==> src/rtl/dmem_arbiter_pkg.sv <==
// Shared encodings for the data-memory arbiter: FSM states, port selects, memory depth.
package dmem_arbiter_pkg;

  typedef enum logic [1:0] {
    IDLE   = 2'd0,
    ACCESS = 2'd1,
    RESP   = 2'd2
  } arbState_e;

  localparam logic SEL_A = 1'b0;
  localparam logic SEL_B = 1'b1;

  localparam int DEPTH = 16;

endpackage

==> src/rtl/dmem_arbiter_rr_pick2.sv <==
// Combinational two-way round-robin winner: on a tie the port that was not granted last wins.
module rr_pick2
  import dmem_arbiter_pkg::*;
(
  input  logic reqA,
  input  logic reqB,
  input  logic lastGrant,
  output logic anyReq,
  output logic winner
);

  always_comb begin
    anyReq = reqA | reqB;
    winner = SEL_A;
    if (reqA && reqB) begin
      winner = (lastGrant == SEL_A) ? SEL_B : SEL_A;
    end else if (reqB) begin
      winner = SEL_B;
    end
  end

endmodule

==> src/rtl/dmem_arbiter.sv <==
// Two-port round-robin arbiter/sequencer for the 16-word data memory.
// state  | meaning
// IDLE   | no access in flight, waiting for a request
// ACCESS | strobes driven for the latched request (one cycle)
// RESP   | ack/err to the granted port; may latch the other port back-to-back
module dmem_arbiter
  import dmem_arbiter_pkg::*;
#(
  parameter int DATA_W = 32,
  parameter int ADDR_W = 32,
  parameter int DEPTH  = dmem_arbiter_pkg::DEPTH
) (
  input  logic              clock_in,
  input  logic              reset,
  input  logic              a_req,
  input  logic              a_we,
  input  logic [ADDR_W-1:0] a_addr,
  input  logic [DATA_W-1:0] a_wdata,
  output logic              a_ack,
  output logic [DATA_W-1:0] a_rdata,
  output logic              a_err,
  output logic              a_stall,
  input  logic              b_req,
  input  logic              b_we,
  input  logic [ADDR_W-1:0] b_addr,
  input  logic [DATA_W-1:0] b_wdata,
  output logic              b_ack,
  output logic [DATA_W-1:0] b_rdata,
  output logic              b_err,
  output logic              mem_read,
  output logic              mem_write,
  output logic [ADDR_W-1:0] mem_addr,
  output logic [DATA_W-1:0] mem_wdata,
  input  logic [DATA_W-1:0] mem_rdata
);

  arbState_e         state, stateNext;
  logic              sel, lastGrant, weQ, errPending;
  logic [ADDR_W-1:0] addrQ;
  logic [DATA_W-1:0] wdataQ;
  logic              reqAElig, reqBElig, anyReq, winner, canLatch, inRange;

  // The port being acked in RESP must not win again in the same cycle.
  assign reqAElig = a_req & ~(state == RESP && sel == SEL_A);
  assign reqBElig = b_req & ~(state == RESP && sel == SEL_B);

  rr_pick2 u_pick (
    .reqA     (reqAElig),
    .reqB     (reqBElig),
    .lastGrant(lastGrant),
    .anyReq   (anyReq),
    .winner   (winner)
  );

  assign canLatch = (state == IDLE || state == RESP) && anyReq;
  assign inRange  = addrQ < ADDR_W'(DEPTH);

  always_comb begin
    stateNext = state;
    mem_read  = 1'b0;
    mem_write = 1'b0;
    mem_addr  = '0;
    mem_wdata = '0;
    case (state)
      IDLE:   if (anyReq) stateNext = ACCESS;
      ACCESS: begin
        stateNext = RESP;
        if (inRange) begin
          mem_addr  = addrQ;
          mem_wdata = wdataQ;
          mem_write = weQ;
          mem_read  = ~weQ;
        end
      end
      RESP:    stateNext = anyReq ? ACCESS : IDLE;
      default: stateNext = IDLE;
    endcase
  end

  always_ff @(posedge clock_in or posedge reset) begin
    if (reset) begin
      state      <= IDLE;
      lastGrant  <= SEL_B;
      sel        <= SEL_A;
      weQ        <= 1'b0;
      addrQ      <= '0;
      wdataQ     <= '0;
      errPending <= 1'b0;
      a_rdata    <= '0;
      b_rdata    <= '0;
    end else begin
      state <= stateNext;
      if (canLatch) begin
        sel    <= winner;
        weQ    <= (winner == SEL_B) ? b_we    : a_we;
        addrQ  <= (winner == SEL_B) ? b_addr  : a_addr;
        wdataQ <= (winner == SEL_B) ? b_wdata : a_wdata;
      end
      if (state == ACCESS) begin
        errPending <= ~inRange;
        lastGrant  <= sel;
        // Writes and out-of-range accesses return zero rather than stale data.
        if (sel == SEL_A) a_rdata <= (inRange && !weQ) ? mem_rdata : '0;
        else              b_rdata <= (inRange && !weQ) ? mem_rdata : '0;
      end
    end
  end

  assign a_ack   = (state == RESP) && (sel == SEL_A);
  assign b_ack   = (state == RESP) && (sel == SEL_B);
  assign a_err   = a_ack & errPending;
  assign b_err   = b_ack & errPending;
  assign a_stall = a_req & ~a_ack;

endmodule

==> config.mk <==
export PLATFORM = ihp-sg13g2
export DESIGN_NAME = dmem_arbiter
export DESIGN_NICKNAME = d
export VERILOG_FILES = /design/src/rtl/dmem_arbiter_pkg.sv /design/src/rtl/dmem_arbiter_rr_pick2.sv /design/src/rtl/dmem_arbiter.sv
export SDC_FILE = /design/constraint.sdc
export NUM_CORES = 1
export LEC_CHECK = 0
export ABC_AREA = 1
export ABC_CLOCK_PERIOD_IN_PS = 4300
export BUFFER_PORTS_ARGS = -buffer_cell sg13g2_buf_4
export CORE_AREA = 20 20 178 181
export CTS_CLUSTER_SIZE = 7
export DETAILED_ROUTE_END_ITERATION = 16
export DIE_AREA = 0 0 198 201
export PLACE_DENSITY = 0.83
export SYNTH_ARGS = -nofsm -noshare
export SYNTH_HDL_FRONTEND = slang
export SYNTH_HIERARCHICAL = 1
export SYNTH_SLANG_ARGS = --single-unit
export TNS_END_PERCENT = 10
==> constraint.sdc <==
create_clock -name clock_in -period 4.3 [get_ports clock_in]
set_clock_uncertainty 0.2 [all_clocks]
set_input_delay 1.075 -clock clock_in [delete_from_list [all_inputs] [get_ports clock_in]]
set_output_delay 1.075 -clock clock_in [all_outputs]
set_load 0.005 [all_outputs]
==> results.yml, run 1 <==
synth:
  ys_seq_elements: 134
  avgSynthCellArea_sq_um: 16.0
  synthCells: 771
  yosysWarnings: 4
  netlist_area_sq_um: 12300
  ys_types: 24
  yosysSeqAreaShare_pct: 53.4
  synth_ff_type: "dfrbpq_1"
power_and_ir_drop:
  ir_worst_vdd_v: 0.00333
  power_density_nw_per_um2: 263
  p_leak_nw: 600
sta:
  rsz0062_at_grt: "false"
  setup-tns-final_ps: 0
  max_clock_freq_mhz: 318
  hold_violations: 0
  drv_fanout: 1
  relSlewSlack_pct: 87.4
  fin_crit_sh_pct: 73.1
  fin_hold_ws_ps: 83.4
  slew_violations: 0
  finalCriticalPeriod_ps: 3140
  setup_violations: 0
  worst_slew_pin_slew_ps: 315
drt:
  wl_metal3_microns: 16400
  wl_metal4_microns: 860
  detail_route.wl_per_cell_microns: 28.9
  wl_metal2_microns: 15600
  vias_per_cell: 5.74
  ant_nets: 0
  dr.pass1.iters: 4
  vias: 6545
  drc: 0
  routed_wirelength_microns: 32900
  highest_layer: "Metal4"
  drt_iter0_drc: 440
die:
  die_x_microns: 198
  core_area_sq_um: 24400
  io_pins: 301
  rows: 41
  die_h_microns: 201
  dieArea_sq_um: 39800
  floorplan.tapcells: 0
  initial_core_util_pct: 50.4
layout:
  area_growth_pct: 43.4
  drive_above_1_share_pct: 33.0
  fillerInstances: 1021
  antennaDiodeCount: 0
  nets: 1302
  post-route-util_pct: 72.3
placed_design:
  numPortBuffers: 272
  place_congestion: 0.638
  dpl.hpwl_microns: 26200
global_route:
  grt_first_pass_wirelength_microns: 49500
  gr-total-overflow: 0
  grtUsageTotal_pct: 11.1
  grt_pass1_vias: 6853
  antenna_found_initial: 0
  grt_max_degree: 17
clocking:
  cts_resized: 0
  clockRootBuffer: "buf_8"
  cts_buffers: 49
  hold_buffers: 0
  cts_max_path_buffers: 3
  h-tree-depth: 5
  post-cts-setup-buffers: 0
  cts.sinks: 134
  tritoncts: "done"
  insertion_delay_ps: 370
  path_clk_slew_ps: 30
critical_path:
  required_ps: 3020
  cp_num_buf_inv: 3
  cp_max_fo: 8
  cp_cell_sequence: "nor2_2, nand2_1, nor2_2, nand2_2, nor2_2, nand2_1, buf_1, buf_1, nor2_2, buf_4"
  cp_slowest_stage_delay_ps: 230
  crit_type: "flop to output pin"
  worstSetupStartpointType: "flop"
  critPathArrivalTime_ps: 1870
  crit_family: "simple AND/OR/NAND/NOR gates"
  end_kind: "output pin"
  slowest_stage: "buf_1"
  crit_top_cell: "nor2_2"
run_status:
  violations: "fanout limit"
  status: "complete, but fails checks"
flow_run:
  drv_cap: 0
worst_hold_path:
  hp-class: "flop to flop"
==> cell usage after synthesis, types with 3 or more instances <==
| cell | n | area [sq um] |
|---|---|---|
| buf_2 | 16 | 145 |
| nand4_1 | 64 | 697 |
| inv_2 | 3 | 21.8 |
| nor2_1 | 12 | 87.1 |
| buf_4 | 9 | 131 |
| buf_16 | 5 | 227 |
| nor2_2 | 46 | 501 |
| inv_1 | 71 | 386 |
| buf_1 | 50 | 363 |
| a22oi_1 | 65 | 705 |
| buf_8 | 10 | 236 |
| a21oi_1 | 67 | 608 |
| dfrbpq_1 | 134 | 6560 |
| nand2_1 | 204 | 1480 |
==> layout make-up <==
| type | instances | area (sq um) | share of cell area, % |
|---|---|---|---|
| clock buffers | 49 | 1500 | 8.52 |
| multi-input cells | 470 | 4200 | 23.8 |
| inverters | 76 | 430 | 2.44 |
| clock inverters | 6 | 32.7 | 0.185 |
| flip-flops and latches | 134 | 6560 | 37.2 |
| tie cells | 28 | 203 | 1.15 |
| repair buffers | 377 | 4710 | 26.7 |
==> sequential cells by signal, indices dropped and copies added, names as in the netlist <==
signal	cells
weQ	1
a_rdata	32
sel	1
state	2
lastGrant	1
addrQ	32
b_rdata	32
errPending	1
wdataQ	32
==> worst paths after layout <==
kind | start | endpoint | slack [ps] | cells after the start
setup / recovery | addrQ[10]$_DFFE_PP0P_ | mem_wdata[21] | 1160 | 10
hold / removal | state[1]$_DFFE_PP0P_ | state[1]$_DFFE_PP0P_ | 80 | 1
setup reg to reg | sel$_DFFE_PP0P_ | addrQ[14]$_DFFE_PP0P_ | 2080 | 13
hold reg to reg | state[1]$_DFFE_PP0P_ | state[1]$_DFFE_PP0P_ | 80 | 1
max in group asynchronous | reset | wdataQ[11]$_DFFE_PP0P_ | 2160 | 6
min in group asynchronous | reset | b_rdata[7]$_DFFE_PP0P_ | 860 | 2
==> per-stage QoR <==
step | power, W | cell area (sq um) | std cells | setup slack [ps]
2_1_floorplan | 0.00281 | 12500 | 798 | 528
3_3_place_gp | 0.00306 | 16100 | 1085 | 1570
3_5_place_dp | 0.00308 | 16100 | 1085 | 1510
4_1_cts | 0.00464 | 17600 | 1140 | 1130
5_1_grt | 0.00484 | 17600 | 1140 | 948
6_report | 0.00465 | 17600 | 1140 | 1160
==> worst reg2reg max path: stages (launching register included) <==
cell and delay (ps):
dfrbpq_1 210, inv_1 70, nor3_1 260, nor2b_1 140
inv_4 40, nand2b_1 60, nand2_1 120, buf_1 190
buf_1 150, buf_1 150, buf_1 170, buf_1 180
a21oi_1 60, a22oi_1 90
==> metal layers <==
layer,vias up,GRT usage (%)
Metal3,166,19.6
Metal1,3350,-
Metal2,3029,25.5
Metal4,0,0.0683
Metal5,-,0
==> kinds of logic (layout without fill, tap and decap cells) <==
group / count (synthesis) / after routing / share of synthesized area (%)
flops: 134 / 134 / 53.4
compound gates: 134 / 134 / 10.9
buf+inv: 166 / 508 / 12.4
simple gates: 336 / 336 / 23.3
other cells: 1 / 28 / 0.0590
==> layout by cell type, fill, tap and decap left out, drive strengths merged <==
cell,count
nor4,1
and2,2
tielo,28
dfrbpq,134
o21ai,1
a21oi,68
nand2,206
inv,82
nor2,58
nor2b,2
buf,426
nor3,2
nand4,64
a22oi,65
nand2b,1
==> report_power, final <==
group          switching (W)  internal [W]
combinational       0.000546      0.000321
clock               0.000450       0.00111
sequential         0.0000891       0.00214
total                0.00108       0.00356
Note: power is estimated with default switching activity, not from simulation.
==> run 2: changes to the inputs <==
--- a/config.mk
+++ b/config.mk
@@ -5,14 +5,14 @@
 export SDC_FILE = /design/constraint.sdc
 export NUM_CORES = 1
 export LEC_CHECK = 0
-export ABC_AREA = 1
-export ABC_CLOCK_PERIOD_IN_PS = 4300
+export ABC_AREA = 0
+export ABC_CLOCK_PERIOD_IN_PS = 3150
 export BUFFER_PORTS_ARGS = -buffer_cell sg13g2_buf_4
-export CORE_AREA = 20 20 178 181
+export CORE_AREA = 20 20 176 179
 export CTS_CLUSTER_SIZE = 7
 export DETAILED_ROUTE_END_ITERATION = 16
-export DIE_AREA = 0 0 198 201
-export PLACE_DENSITY = 0.83
+export DIE_AREA = 0 0 196 199
+export PLACE_DENSITY = 0.82
 export SYNTH_ARGS = -nofsm -noshare
 export SYNTH_HDL_FRONTEND = slang
 export SYNTH_HIERARCHICAL = 1
==> constraint.sdc (replaced) <==
create_clock -name clock_in -period 3.15 [get_ports clock_in]
set_clock_uncertainty 0.2 [all_clocks]
set_input_delay 0.7875 -clock clock_in [delete_from_list [all_inputs] [get_ports clock_in]]
set_output_delay 0.7875 -clock clock_in [all_outputs]
set_load 0.005 [all_outputs]
==> run 2 against run 1 <==
The run still ends with fanout limit unresolved; sequential share of layout area is 0.43 points higher; synthesized area fell by 5.0%; critical endpoint is now mem_wdata[15]; die area down 2.0%; routed wire length down 6.1%; combinational power rose by 15%; register-to-register slack got worse by 1000 ps; non-clock buffer count shrank 3; critical path depth shrank 3; final cell count decreased by 2.2%; highest routed layer is now Metal5; first-iteration DRC count down 37%; core utilization is 0.057 points higher.
==> results.yml, run 2 <==
run_status:
  status: "complete, but fails checks"
  violations: "fanout limit"
drt:
  drc: 0
  drt_iter0_drc: 277
  vias_per_cell: 5.36
  detail_route.wl_per_cell_microns: 27.7
  routed_wirelength_microns: 30900
  vias: 5980
  dr.pass1.iters: 4
  ant_nets: 0
layout:
  area_growth_pct: 49.2
  multi_input_area_sq_um: 4400
  nets: 1277
  drive_above_1_share_pct: 29.3
  layout_commonest_cell: "buf_4"
  fillerInstances: 1071
  antennaDiodeCount: 0
  most-common-layout-cells: "buf_4 (272), dfrbpq_1 (134), a21oi_1 (132)"
  regArea_sq_um: 6560
clocking:
  hold_buffers: 0
  path_clk_slew_ps: 20
  cts_resized: 0
  h-tree-depth: 5
  post-cts-setup-buffers: 0
  clockRootBuffer: "buf_8"
  cts_buffers: 49
  cts.sinks: 134
  cts_max_path_buffers: 3
  insertion_delay_ps: 360
  tritoncts: "done"
power_and_ir_drop:
  p_leak_nw: 582
  power_density_nw_per_um2: 355
  ir_worst_vdd_v: 0.00329
synth:
  synth_xor_area_share_pct: 0
  synth_mux_area_share_pct: 0.155
  ys_seq_elements: 134
  synth_top_cell_by_area: "dfrbpq_1"
  netlist_area_sq_um: 11700
  yosys.area_share.simple_pct: 22.2
  synth_ff_type: "dfrbpq_1"
  synth_commonest_cells: "dfrbpq_1 (134), a21oi_1 (132), nand2_1 (130), buf_1 (73), nor2b_1 (71)"
  ys_types: 21
  synth_top_area_share_pct: 56.2
  yosysSeqAreaShare_pct: 56.2
  avgSynthCellArea_sq_um: 15.7
  synthCells: 743
  yosysWarnings: 4
  synth_comb_area_leader: "simple AND/OR/NAND/NOR gates"
  synth_area_leaders: "dfrbpq_1 (56%), a21oi_1 (10%), nand2_1 (8.1%)"
  synth_compound_gate_area_share_pct: 15.3
  synth_most_common_cell: "dfrbpq_1"
placed_design:
  dpl.hpwl_microns: 25300
  numPortBuffers: 272
  place_congestion: 0.641
critical_path:
  cp_slowest_stage_delay_ps: 310
  critPathArrivalTime_ps: 1870
  cp_cell_sequence: "nor4_1, nand4_1, nor4_2, buf_2, buf_1, and2_1, buf_4"
  required_ps: 2160
  cp_num_buf_inv: 3
  crit_family: "simple AND/OR/NAND/NOR gates"
  worstSetupStartpointType: "flop"
  cp_max_fo: 8
  end_kind: "output pin"
  crit_type: "flop to output pin"
  slowest_stage: "nor4_2"
die:
  dieArea_sq_um: 39000
  die_x_microns: 196
  floorplan.tapcells: 0
  rows: 41
  die_h_microns: 199
  core_area_sq_um: 24100
  io_pins: 301
  initial_core_util_pct: 48.5
sta:
  hold_violations: 0
  drv_fanout: 1
  max_clock_freq_mhz: 351
  slew_violations: 0
  fin_hold_ws_ps: 83.7
  relSlewSlack_pct: 88.9
  rsz0062_at_grt: "false"
  setup-tns-final_ps: 0
  setup_violations: 0
  fin_crit_sh_pct: 90.6
  worst_slew_pin_slew_ps: 279
  finalCriticalPeriod_ps: 2850
flow_run:
  drv_cap: 0
global_route:
  gr-total-overflow: 0
  grt_pass1_vias: 6507
  grtUsageTotal_pct: 10.6
  antenna_found_initial: 0
  grt_first_pass_wirelength_microns: 46900
  grt_max_degree: 17
worst_hold_path:
  hp-class: "flop to flop"
run 2: cell count changes after synthesis, moves of 46 or more:
cell / change
nor2_2: -46
nand2_1: -74
nand4_1: -63
o21ai_1: +64
a21oi_1: +65
nor2b_1: +69
a22oi_1: -65
inv_1: -66
nor2_1: +54
run 2: worst register-to-register path, stage by stage (launching register included):
cell and delay (ps):
dfrbpq_1 180, nor2b_1 130, nor2b_1 270, nor2b_1 160
a21oi_1 260, buf_8 160, buf_1 160, buf_1 190
nor2b_1 60, a21oi_1 110, a21oi_1 80
run 2: where the power goes:
group / switching, W / internal [W]
clock: 0.000612 / 0.00151
combinational: 0.000576 / 0.000416
sequential: 0.000174 / 0.00290
run 2: path summary, 6_finish.rpt:
| path | from | to | slack [ps] | depth (start not counted) |
|---|---|---|---|---|
| worst min register to register | a_rdata[19]$_DFFE_PP0P_ | a_rdata[19]$_DFFE_PP0P_ | 80 | 2 |
| worst max register to register | state[1]$_DFFE_PP0P_ | addrQ[18]$_DFFE_PP0P_ | 1060 | 10 |
| min in group asynchronous | reset | wdataQ[11]$_DFFE_PP0P_ | 500 | 2 |
| max in group asynchronous | reset | a_rdata[20]$_DFFE_PP0P_ | 1570 | 5 |
| worst max-delay path | addrQ[15]$_DFFE_PP0P_ | mem_wdata[15] | 300 | 7 |
| worst min-delay path | a_rdata[19]$_DFFE_PP0P_ | a_rdata[19]$_DFFE_PP0P_ | 80 | 2 |
run 2: cell type report:
| type | count | area share, % |
|---|---|---|
| sequential | 134 | 37.6 |
| timing repair buffer | 374 | 27.0 |
| multi-input combinational | 519 | 25.2 |
| clock buffer | 49 | 8.62 |
| tie | 28 | 1.16 |
| clock inverter | 6 | 0.187 |
| inverter | 5 | 0.166 |
run 2: metrics by stage:
stage	setup slack, ps	power (W)	cell area, sq um	utilization, %	cells
final	297	0.00619	17400	72.4	1115
after global placement	760	0.00404	15900	66.0	1060
after global routing	133	0.00646	17400	72.4	1115
after CTS	290	0.00621	17400	72.4	1115
after detailed placement	683	0.00407	15900	66.0	1060
after floorplan	784	0.00363	11900	-	770
run 2: routing by layer:
| layer | vias to the layer above | wire length, microns | GRT usage, % |
|---|---|---|---|
| Metal3 | 59 | 15700 | 19.1 |
| Metal4 | 2 | 248 | 0 |
| Metal2 | 2671 | 15000 | 24.0 |
| Metal1 | 3248 | - | - |
| Metal5 | - | 3 | 0 |
run 2: cell families (layout without fill, tap and decap cells):
family,Yosys count,after routing
buf+inv,89,434
compound gates,197,197
flops,134,134
mux,1,1
other cells,1,28
simple gates,321,321
==> run 3: changes to the inputs <==
--- a/config.mk
+++ b/config.mk
@@ -8,13 +8,13 @@
 export ABC_AREA = 0
 export ABC_CLOCK_PERIOD_IN_PS = 3150
 export BUFFER_PORTS_ARGS = -buffer_cell sg13g2_buf_4
-export CORE_AREA = 20 20 176 179
+export CORE_AREA = 20 20 183 186
 export CTS_CLUSTER_SIZE = 7
 export DETAILED_ROUTE_END_ITERATION = 16
-export DIE_AREA = 0 0 196 199
+export DIE_AREA = 0 0 203 206
 export PLACE_DENSITY = 0.82
+export RECOVER_POWER = 25
 export SYNTH_ARGS = -nofsm -noshare
 export SYNTH_HDL_FRONTEND = slang
-export SYNTH_HIERARCHICAL = 1
 export SYNTH_SLANG_ARGS = --single-unit
 export TNS_END_PERCENT = 10
==> run 3 against run 2 <==
The flow still finishes with violations (fanout limit); worst hold slack worse by 1.4 ps; worst setup slack got worse by 100 ps; sequential cell count stayed put; routed wire length rose by 22%; via count rose by 26%; largest cell class unchanged; highest routed layer unchanged.
==> results.yml, run 3 <==
drt:
  dr.pass1.iters: 5
  routed_wirelength_microns: 37800
  detail_route.wl_per_cell_microns: 30.7
  drc: 0
  vias: 7550
  ant_nets: 0
  drt_iter0_drc: 576
  vias_per_cell: 6.13
synth:
  synthCells: 858
  ys_types: 26
  yosys.area_share.simple_pct: 18.0
  netlist_area_sq_um: 13300
  synth_top_cell_by_area: "dfrbpq_1"
  avgSynthCellArea_sq_um: 15.5
  yosysWarnings: 1
  synth_area_leaders: "dfrbpq_1 (49%), o21ai_1 (8.9%), nand2_1 (7.3%)"
  synth_ff_type: "dfrbpq_1"
  synth_commonest_cells: "dfrbpq_1 (134), nand2_1 (134), o21ai_1 (131), buf_1 (79), inv_1 (73)"
  synth_xor_area_share_pct: 0
  synth_compound_gate_area_share_pct: 21.8
  synth_mux_area_share_pct: 0
  synth_comb_area_leader: "compound AO/OA/AOI/OAI gates"
  ys_seq_elements: 134
  yosysSeqAreaShare_pct: 49.3
  synth_top_area_share_pct: 49.3
clocking:
  cts_max_path_buffers: 3
  post-cts-setup-buffers: 0
  tritoncts: "done"
  clockRootBuffer: "buf_8"
  h-tree-depth: 5
  cts_buffers: 49
  path_clk_slew_ps: 20
  hold_buffers: 0
  cts.sinks: 134
  cts_resized: 0
  insertion_delay_ps: 360
placed_design:
  dpl.hpwl_microns: 30600
  numPortBuffers: 272
  place_congestion: 0.628
  dpl-instance-area_sq_um: 17500
sta:
  fin_crit_sh_pct: 93.8
  finalCriticalPeriod_ps: 2960
  hold_violations: 0
  setup-tns-final_ps: 0
  relSlewSlack_pct: 84.8
  setup_violations: 0
  worst_slew_pin_slew_ps: 381
  rsz0062_at_grt: "false"
  max_clock_freq_mhz: 338
  drv_fanout: 1
  slew_violations: 0
run_status:
  status: "complete, but fails checks"
  violations: "fanout limit"
power_and_ir_drop:
  intPower_w: 0.00501
  p_total_w: 0.00673
  ir_worst_vdd_v: 0.0136
  power_density_nw_per_um2: 354
  p_sw_w: 0.00172
  comb_power_share_pct: 21.9
  seq_power_share_pct: 46.2
  clkPwrFrac_pct: 31.9
  p_leak_nw: 647
  switching_share_pct: 25.6
layout:
  drive_above_1_share_pct: 26.3
  antennaDiodeCount: 0
  fin_area_sq_um: 19000
  most-common-layout-cells: "buf_4 (272), buf_1 (138), nand2_1 (134), dfrbpq_1 (134), o21ai_1 (131)"
  regArea_sq_um: 6560
  fillerInstances: 1155
  area_growth_pct: 42.6
  multi_input_area_sq_um: 5300
  post-route-util_pct: 71.8
  layout_commonest_cell: "buf_4"
  nets: 1393
critical_path:
  crit_type: "flop to output pin"
  cp_num_buf_inv: 3
  slowest_stage: "nor4_2"
  worstSetupStartpointType: "flop"
  cp_cell_sequence: "nor4_1, nand4_1, nor4_2, buf_2, buf_1, and2_1, buf_4"
  critPathArrivalTime_ps: 1970
  end_kind: "output pin"
  required_ps: 2160
  crit_family: "simple AND/OR/NAND/NOR gates"
  cp_max_fo: 8
  cp_slowest_stage_delay_ps: 380
die:
  rows: 43
  initial_core_util_pct: 50.3
  core_area_sq_um: 26400
  dieArea_sq_um: 41800
  die_h_microns: 206
  io_pins: 301
  die_x_microns: 203
  floorplan.tapcells: 0
global_route:
  grt_max_degree: 17
  grt_pass1_vias: 7825
  grtUsageTotal_pct: 11.8
  grt_first_pass_wirelength_microns: 56500
  gr-total-overflow: 0
  antenna_found_initial: 0
worst_hold_path:
  hp-class: "flop to flop"
flow_run:
  drv_cap: 0
## run 3: changes by cell type after synthesis, sizes merged, moves of 38 or more
cell / delta
a21oi: -129
buf: +38
and3: +65
inv: +68
nor2b: -70
a22oi: +65
o21ai: +66
a221oi: +65
nor2: -62
## run 3: path summary, 6_finish.rpt
kind                                            to                    start  cells past startpoint  slack (ps)
max                                  mem_wdata[26]    addrQ[16]$_DFFE_PP0P_                      7         190
min                        a_rdata[18]$_DFFE_PP0P_  a_rdata[18]$_DFFE_PP0P_                      2          80
max reg2reg                 wdataQ[20]$_DFFE_PP0P_     state[0]$_DFFE_PP0P_                      8        1020
min reg2reg                a_rdata[18]$_DFFE_PP0P_  a_rdata[18]$_DFFE_PP0P_                      2          80
max in group asynchronous  b_rdata[31]$_DFFE_PP0P_                    reset                      5        1290
min in group asynchronous    wdataQ[8]$_DFFE_PP0P_                    reset                      3         850
## run 3: area by class of cell
class	count	area share, %
inverter	73	2.09
sequential	134	34.6
clock buffer	49	7.92
multi-input combinational	528	27.9
tie	28	1.07
clock inverter	6	0.172
timing repair buffer	413	26.2
## run 3: cells by family after synthesis
| family | count (synthesis) |
|---|---|
| other | 1 |
| AND/OR/NAND/NOR | 261 |
| AO/OA/AOI/OAI | 267 |
| buffers and inverters | 195 |
| flip-flops | 134 |
## run 3: stage by stage
stage / hold WS (ps) / instances / worst slack [ps]
2_1_floorplan: 69.6 / 885 / 784
3_3_place_gp: 74.1 / 1176 / 639
3_5_place_dp: 78.7 / 1176 / 552
4_1_cts: 85.1 / 1231 / 131
5_1_grt: 95.3 / 1231 / 12.0
6_report: 82.3 / 1231 / 194
## run 3: tightest hold or removal path: stages (launching register included)
cell and delay, ps:
dfrbpq_1 170, nand2_1 40, o21ai_1 40
## run 3: layer usage
metal | routed length, microns | global-route usage (%) | part of all wire (%)
Metal2 | 18000 | 27.4 | 48
Metal3 | 18500 | 20.4 | 49
Metal4 | 1240 | 0.310 | 3.3
Metal5 | 3 | 0 | 0.0079
## run 3: power groups by stage
stage / registers [W] / clock network [W] / logic [W]
2_1_floorplan: 0.00304 / 0 / 0.00100
3_3_place_gp: 0.00312 / 0 / 0.00140
3_5_place_dp: 0.00312 / 0 / 0.00144
4_1_cts: 0.00311 / 0.00215 / 0.00145
5_1_grt: 0.00314 / 0.00224 / 0.00163
6_report: 0.00311 / 0.00214 / 0.00147
